$ cat config.mk
export PLATFORM = ihp-sg13g2
export DESIGN_NAME = argmax_tree
export DESIGN_NICKNAME = d
export VERILOG_FILES = /design/src/rtl/argmax_tree.sv
export SDC_FILE = /design/constraint.sdc
export NUM_CORES = 1
export LEC_CHECK = 0
export ABC_AREA = 0
export BUFFER_PORTS_ARGS = -buffer_cell sg13g2_buf_2
export CAP_MARGIN = 20
export CORE_AREA = 25 25 464 357
export DETAILED_ROUTE_END_ITERATION = 10
export DIE_AREA = 0 0 489 382
export GPL_TIMING_DRIVEN = 0
export PLACE_DENSITY_LB_ADDON = 0.15
export REMOVE_ABC_BUFFERS = 1
export SLEW_MARGIN = 25
export SYNTH_ARGS = -nofsm -noshare
export SYNTH_HDL_FRONTEND = slang
export SYNTH_SLANG_ARGS = --single-unit
$ cat constraint.sdc
create_clock -name clk -period 1.9 [get_ports clk]
set_input_delay 0.38 -clock clk [delete_from_list [all_inputs] [get_ports clk]]
set_output_delay 0.38 -clock clk [all_outputs]
set_load 0.05 [all_outputs]
$ cat src/rtl/argmax_tree.sv
// argmax_tree: pipelined argmax over 2^S packed M-bit elements.
// A balanced binary comparison tree with one register stage per level.
// Each level keeps its candidates' indices local to its own subtree, so the
// index grows by one bit per level and is absolute at the root.
// Optional feature: define ARGMAX_SIGNED_EN for two's-complement comparison
// (default build compares unsigned).
module argmax_tree #(
  parameter int S = 5,
  parameter int M = 8
) (
  input  logic                 clk,
  input  logic                 rst,
  input  logic                 in_valid,
  input  logic [(2**S)*M-1:0]  in,
  output logic                 out_valid,
  output logic [M-1:0]         max,
  output logic [S-1:0]         ind
);

  // right candidate wins only when strictly greater, so ties keep the lower index
  function automatic logic right_wins(input logic [M-1:0] r, input logic [M-1:0] l);
`ifdef ARGMAX_SIGNED_EN
    return $signed(r) > $signed(l);
`else
    return r > l;
`endif
  endfunction

  for (genvar k = 1; k <= S; k++) begin : g_lvl
    localparam int N = 2**(S-k);

    logic [M-1:0] val [N];
    logic [k-1:0] idx [N];
    logic         vld;

    if (k == 1) begin : g_leaf
      // first level compares adjacent raw input elements on the capture edge
      always_ff @(posedge clk or negedge rst) begin
        if (!rst) begin
          vld <= 1'b0;
          for (int j = 0; j < N; j++) begin
            val[j] <= '0;
            idx[j] <= '0;
          end
        end else begin
          vld <= in_valid;
          if (in_valid) begin
            for (int j = 0; j < N; j++) begin
              if (right_wins(in[(2*j+1)*M +: M], in[(2*j)*M +: M])) begin
                val[j] <= in[(2*j+1)*M +: M];
                idx[j] <= 1'b1;
              end else begin
                val[j] <= in[(2*j)*M +: M];
                idx[j] <= 1'b0;
              end
            end
          end
        end
      end
    end else begin : g_node
      // inner levels pick between the two child winners, prefixing the side bit
      always_ff @(posedge clk or negedge rst) begin
        if (!rst) begin
          vld <= 1'b0;
          for (int j = 0; j < N; j++) begin
            val[j] <= '0;
            idx[j] <= '0;
          end
        end else begin
          vld <= g_lvl[k-1].vld;
          if (g_lvl[k-1].vld) begin
            for (int j = 0; j < N; j++) begin
              if (right_wins(g_lvl[k-1].val[2*j+1], g_lvl[k-1].val[2*j])) begin
                val[j] <= g_lvl[k-1].val[2*j+1];
                idx[j] <= {1'b1, g_lvl[k-1].idx[2*j+1]};
              end else begin
                val[j] <= g_lvl[k-1].val[2*j];
                idx[j] <= {1'b0, g_lvl[k-1].idx[2*j]};
              end
            end
          end
        end
      end
    end
  end

  assign out_valid = g_lvl[S].vld;
  assign max       = g_lvl[S].val[0];
  assign ind       = g_lvl[S].idx[0];

endmodule

# Word-level counts from Yosys, hierarchy flattened
# Cells that the tools add are included.
[op_classes]
n_lt_le_gt_ge = 31
n_mux = 62
[op_table]
columns = ["op", "count"]
rows = [
  ["> comparator 8 bit", 31],
  ["two-way mux 8 bit", 31],
  ["two-way mux 1 bit", 16],
  ["two-way mux 2 bit", 8],
  ["two-way mux 3 bit", 4],
  ["two-way mux 4 bit", 2],
  ["two-way mux 5 bit", 1],
]
[totals]
elab_cells = 160
regBits = 310
output_inout_bits = 14
inputBits = 259

# Longest topological paths before layout
# Gate-level depths: netlist of the first run.
[depth]
word_depth = 2
ltp_mapped = 11
ltp_nobuf = 8

# Least setup slack after synthesis of the first run
# No wires, ideal clock.
[synth_path]
path_kind = "in2reg"
startpoint = "input port in[243]"
endpoint = "register g_lvl[1].val[3] (netlist name)"
setup_time_ns = 0.122
n_path_buf = 2
slack_ns = 0.369
t_arrival_ns = 1.410
required_ns = 1.778
stages = 10
path_cell_list = "buf_2 xnor2_1 nand3_1 or4_1 nand4_1 nand3_1 a22oi_1 buf_2 mux2_1 mux2_1"
[synth_between]
elab_chain_len = 2
[synth_rtl]
columns = ["element", "line_no", "rtl"]
rows = [
  ["from (decl)", "14", "input logic [(2**S)*M-1:0] in,"],
  ["> comparator 8 bit", "25", "return r > l;"],
  ["two-way mux 8 bit *", "49", "if (right_wins(in[(2*j+1)*M +: M], in[(2*j)*M +: M])) begin"],
  ["to (signal, indexed assignment)", "50", "val[j] <= in[(2*j+1)*M +: M];"],
  ["to (signal, indexed assignment)", "53", "val[j] <= in[(2*j)*M +: M];"],
  ["to (decl)", "32", "logic [M-1:0] val [N];"],
]
# Every way passes the cells marked *; elsewhere a longest branch is shown, timed or not.
# A chain may end at the register's enable or synchronous reset.

# Worst setup path after layout of the first run
[layout_path]
startpoint = "register g_lvl[3].val[0] (netlist name)"
endpoint = "register g_lvl[4].val[2] (netlist name)"
[layout_between]
elab_chain_len = 2
[layout_rtl]
columns = ["element", "line_no", "rtl"]
rows = [
  ["from (decl)", "32", ""],
  ["from (signal, indexed assignment)", "74", "val[j] <= g_lvl[k-1].val[2*j+1];"],
  ["from (signal, indexed assignment)", "77", "val[j] <= g_lvl[k-1].val[2*j];"],
  ["> comparator 8 bit", "25", ""],
  ["two-way mux 8 bit", "73", "if (right_wins(g_lvl[k-1].val[2*j+1], g_lvl[k-1].val[2*j])) begin"],
  ["to (signal, indexed assignment)", "74", ""],
  ["to (signal, indexed assignment)", "77", ""],
  ["to (decl)", "32", ""],
]
# No other way between the ends.

==> impl_metrics.ini, run 1 <==
[global_route]
antenna_found_initial = 0
grt_max_degree = 9
grt_pass1_wl_microns = 133100
overflow = 0
grt_pass1_vias = 18140
grt_use_total = 0.06105

[clock_tree]
clock-sinks = 310
cts_buffer_depth = 3
path_clk_slew_ns = 0.02
clk_latency_ns = 0.29
ctsHtreeMaxLevel = 3
cts_tree = done
cts_buffers = 48
root_buffer = buf_16

[finish]
syn2layout_area_growth_pct = 11.45
diodes = 0
fillers = 9782
fin_nets = 2872
seq_area_sq_um = 15190
final_cell_mix = dfrbpq_1 (310), buf_2 (277), inv_1 (249)
drive_gt1_frac = 0.1324
multiInputGateArea_sq_um = 17530
final_common_cell = dfrbpq_1

[drt]
dr_wl_metal4_microns = 1025
highest_layer = Metal4
finalWirelength_microns = 90600
vias_per_cell = 6.535
drtAntennaViolNets = 0
wl_metal3_microns = 45500
vias = 17080
wl_metal2_microns = 44070
wl_per_cell_microns = 34.67
drt_iter0_markers = 832
dr.pass1.iters = 5
remaining_drc_errors = 0

[critical_path]
cp.arrival_ns = 1.92
required_ns = 2.01
start_kind = register
critPathMaxFanout = 8
criticalPathCategory = register to register
critPathCaptureType = register

[sta]
maxSlewHeadroom = 0.7900
whs_ns = 0.2856
final.period_utilization = 0.9496
drv_fanout = 0
finalSetupViolCount = 0
max_slew.worst_pin.slew_ns = 0.5266
fin_worst_skew_ns = 0.01378
max_freq_mhz = 554.3
hold_viol = 0
finalMaxSlewViolations = 0
fin_crit_ns = 1.804

[pwr]
vdd_drop_max_v = 0.01214
power_mw = 22.68
p_per_area_nw_per_um2 = 567.6
p_leak_nw = 6712

[synth]
yosysWarnings = 1
syn_area_per_cell_sq_um = 15.38
synth_cells = 2331
synthFlopType = dfrbpq_1
ys_seq_elements = 310
synth_area_sq_um = 35850
ys_types = 36
yosysSeqAreaShare = 0.4236

[placed_design]
hpwl_microns = 73370
portBuffers = 272
gp_congestion = 0.5213

[die]
dieArea_sq_um = 186800
rows = 87
die_h_microns = 382
core-area_sq_um = 144100
die_w_microns = 489
tapCellCount = 0
ios = 273
initial_core_util = 0.2488

[job]
drv_cap = 0

[status]
status = completed

[worst_hold_path]
hold_path_class = register to register
report_power, final:
group	switching, mW	total, mW	internal, mW
sequential	1.06	11.9	10.9
combinational	2.65	4.91	2.26
clock	2.07	5.83	3.76
synth_stat cells, types with 37 or more instances:
library cell / instances / area share
mux2_1: 245 / 0.12
a221oi_1: 139 / 0.056
a22oi_1: 77 / 0.023
a21oi_1: 103 / 0.026
nand2b_1: 140 / 0.035
inv_1: 250 / 0.038
nand2_1: 135 / 0.027
xor2_1: 37 / 0.015
o21ai_1: 232 / 0.059
buf_2: 42 / 0.011
buf_1: 124 / 0.025
nor2_1: 179 / 0.036
nor2b_1: 68 / 0.017
dfrbpq_1: 310 / 0.42
metrics by stage:
stage	area (sq um)	util	setup TNS [ns]	worst slack, ns	instances
global placement	36530	0.2535	-1185.55	-3.672	2409
detailed placement	37640	0.2611	-41.53	-1.073	2561
CTS	39890	0.2768	0	0.02309	2610
floorplan	34070	-	-13.23	-0.5562	2137
finish	39960	0.2772	0	0.09580	2613
global route	39960	0.2772	-0.0007274	-0.0007274	2613
cell type report:
| class | count | share of cell area |
|---|---|---|
| Clock buffer | 49 | 0.05563 |
| Multi-Input combinational cell | 1577 | 0.4388 |
| Sequential cell | 310 | 0.3801 |
| Clock inverter | 1 | 0.0001816 |
| Timing Repair Buffer | 426 | 0.09114 |
| Inverter | 250 | 0.03419 |
worst max-delay path, cell delays in order (launching register included):
cell and delay (ns):
dfrbpq_1 0.22, nor2b_1 0.15, a221oi_1 0.10, a221oi_1 0.21
a221oi_1 0.09, nor4_2 0.27, buf_2 0.20, buf_1 0.19
nor3_1 0.08, a221oi_1 0.13
state kept, by name, summed over array words and instances (netlist names):
| name | count |
|---|---|
| out_valid | 1 |
| g_lvl.val | 240 |
| ind | 5 |
| g_lvl.vld | 4 |
| max | 8 |
| g_lvl.idx | 52 |
logic make-up after synthesis:
family / Yosys count / synth area share
xor+xnor: 62 / 0.02510
mux: 245 / 0.1240
flops: 310 / 0.4236
simple gates: 687 / 0.1637
buf+inv: 444 / 0.08776
compound gates: 583 / 0.1758
path summary, 6_finish.rpt:
check                                 start          endpoint  slack [ns]  depth (start not counted)
max in group asynchronous               rst   g_lvl[1].idx[0]        0.45                          5
hold / removal             g_lvl[2].idx[15]  g_lvl[2].idx[15]        0.29                          2
min in group asynchronous               rst         out_valid        0.74                          3
setup / recovery            g_lvl[3].val[0]   g_lvl[4].val[2]         0.1                          9
setup reg to reg            g_lvl[3].val[0]   g_lvl[4].val[2]         0.1                          9
hold reg to reg            g_lvl[2].idx[15]  g_lvl[2].idx[15]        0.29                          2
what timing repair did:
item | 4_1_cts | 5_1_grt
setup endpoints to repair | 78 | 42
resized for setup | 10 | 4
hold buffers | 0 | 0
setup buffers | 0 | 3
hold endpoints to repair | 0 | 0
pin swaps | 0 | 1
per-layer routing:
layer | global-route usage | up-vias
Metal3 | 0.1131 | 233
Metal5 | 0 | -
Metal4 | 0 | 0
Metal2 | 0.1323 | 7959
Metal1 | - | 8884
No activity file was read; power rests on OpenSTA's default activity.
==> inputs of run 2 (changes only) <==
--- a/config.mk
+++ b/config.mk
@@ -9,10 +9,12 @@
 export BUFFER_PORTS_ARGS = -buffer_cell sg13g2_buf_2
 export CAP_MARGIN = 20
 export CORE_AREA = 25 25 464 357
+export CTS_CLUSTER_DIAMETER = 200
+export CTS_CLUSTER_SIZE = 6
 export DETAILED_ROUTE_END_ITERATION = 10
 export DIE_AREA = 0 0 489 382
 export GPL_TIMING_DRIVEN = 0
-export PLACE_DENSITY_LB_ADDON = 0.15
+export PLACE_DENSITY = 0.52
 export REMOVE_ABC_BUFFERS = 1
 export SLEW_MARGIN = 25
 export SYNTH_ARGS = -nofsm -noshare
==> run 2 against run 1 <==
Effect of this change:
- non-clock buffer count down 2
- clock power is 25% higher
- largest cell class unchanged
- sequential power hardly changed
- hold slack worse by 0.0069 ns
- combinational power fell by 1%
- power grew 6.1%
- critical path depth down 1
- final cell count grew 0.54%
- final area grew 1.8%
- global-route usage is 0.17 points lower
- utilization rose by 0.49 points
==> impl_metrics.ini, run 2 (synthesis gave the netlist of run 1 again) <==
[placed_design]
hpwl_microns = 71040
dp_cells = 2562
dp_slack_ns = -1.379
gp_congestion = 0.5302
portBuffers = 272

[critical_path]
critPathMaxFanout = 8
required_ns = 2.06
critPathCaptureType = register
start_kind = register
cp.arrival_ns = 1.99
criticalPathCategory = register to register

[pwr]
vdd_drop_max_v = 0.006040
p_comb_frac = 0.201
p_leak_nw = 6694
netSwitchingFraction = 0.2478
switchingPower_mw = 5.965
p_int_mw = 18.09
p_per_area_nw_per_um2 = 591.8
pwr-share-seq = 0.497
clkPwrFrac = 0.302

[clock_tree]
ctsHtreeMaxLevel = 3
clock-sinks = 310
cts_buffers = 61
holdBufCountCts = 0
path_clk_slew_ns = 0.02
cts_tree = done
root_buffer = buf_16
cts_buffer_depth = 3
clk_latency_ns = 0.29

[sta]
tns_ns = 0
whs_ns = 0.2787
final.period_utilization = 0.9584
finalMaxSlewViolations = 0
fin_crit_ns = 1.821
finalSetupViolCount = 0
max_freq_mhz = 549.2
drv_fanout = 0
hold_viol = 0
max_slew.worst_pin.slew_ns = 0.7435
maxSlewHeadroom = 0.7035
setup_ws_ns = 0.07901
rsz0062_at_grt = no
fin_worst_skew_ns = 0.004783

[die]
die_h_microns = 382
dieArea_sq_um = 186800
core-area_sq_um = 144100
tapCellCount = 0
initial_core_util = 0.2488
die_w_microns = 489
rows = 87
ios = 273

[global_route]
grt_pass1_vias = 18060
antenna_found_initial = 0
grt_pass1_wl_microns = 129400
grt_use_total = 0.05935
overflow = 0
grt_max_degree = 9

[finish]
syn2layout_area_growth_pct = 13.43
final_common_cell = dfrbpq_1
fin_cells = 2627
drive_gt1_frac = 0.1393
final_cell_mix = dfrbpq_1 (310), buf_2 (281), inv_1 (248)
max_flop_register = g_lvl.val
diodes = 0
largest_reg_flops = 240
fillers = 9689
fin_nets = 2883

[drt]
finalWirelength_microns = 87460
drtAntennaViolNets = 0
remaining_drc_errors = 0
vias = 16670
wl_per_cell_microns = 33.29
vias_per_cell = 6.344
dr.pass1.iters = 4
drt_iter0_markers = 650

[worst_hold_path]
hold_path_class = input port to register

[status]
status = completed

[job]
drv_cap = 0
run 2: final timing paths:
| kind | from | end | slack [ns] | depth (start not counted) |
|---|---|---|---|---|
| min | in[97] | g_lvl[1].val[73] | 0.28 | 3 |
| min in group asynchronous | rst | g_lvl[1].val[59] | 0.68 | 3 |
| max | g_lvl[1].val[54] | g_lvl[2].val[29] | 0.08 | 8 |
| max in group asynchronous | rst | g_lvl[2].idx[7] | 0.37 | 6 |
| min reg2reg | g_lvl[1].idx[15] | g_lvl[1].idx[15] | 0.28 | 2 |
| max reg2reg | g_lvl[1].val[54] | g_lvl[2].val[29] | 0.08 | 8 |
run 2: routing by layer:
| metal | GRT usage | share of wire | routed length (microns) |
|---|---|---|---|
| Metal4 | 0 | 0.0056 | 494 |
| Metal3 | 0.1216 | 0.55 | 48190 |
| Metal5 | 0 | 0 | 0 |
| Metal2 | 0.1143 | 0.44 | 38780 |
run 2: what timing repair did:
action                     in CTS  in global routing
setup endpoints to repair      69                 35
setup buffers                   1                  0
pin swaps                       1                  0
gates resized for setup        11                  9
run 2: power groups by stage:
stage | clock network [mW] | logic (mW) | registers, mW
6_report | 7.26 | 4.85 | 12.0
2_1_floorplan | 0 | 3.17 | 11.8
5_1_grt | 7.62 | 5.45 | 12.2
4_1_cts | 7.35 | 4.87 | 12.0
3_5_place_dp | 0 | 4.84 | 12.0
3_3_place_gp | 0 | 4.72 | 12.2
run 2: cell type report:
cell class                      count  area [sq um]  area share
Inverter                          250          1368     0.03364
Sequential cell                   310         15190      0.3735
Multi-Input combinational cell   1577         17530      0.4311
Clock inverter                      1         7.258   0.0001785
Timing Repair Buffer              424          3625     0.08915
Clock buffer                       65          2948     0.07251
run 2: worst max-delay path, cell delays in order, from the launching register on:
cell and delay [ns]:
dfrbpq_1 0.23, xor2_1 0.13, nor2_1 0.05, and4_1 0.12
a221oi_1 0.19, a21oi_2 0.07, a221oi_1 0.48, mux2_1 0.31
mux2_1 0.13
run 2: stage by stage:
step             util  cell area (sq um)  power (mW)
2_1_floorplan       -              34070       14.94
3_3_place_gp   0.2535              36530       16.93
3_5_place_dp   0.2612              37640       16.88
4_1_cts        0.2820              40650       24.21
5_1_grt        0.2822              40660       25.23
6_report       0.2822              40660       24.07
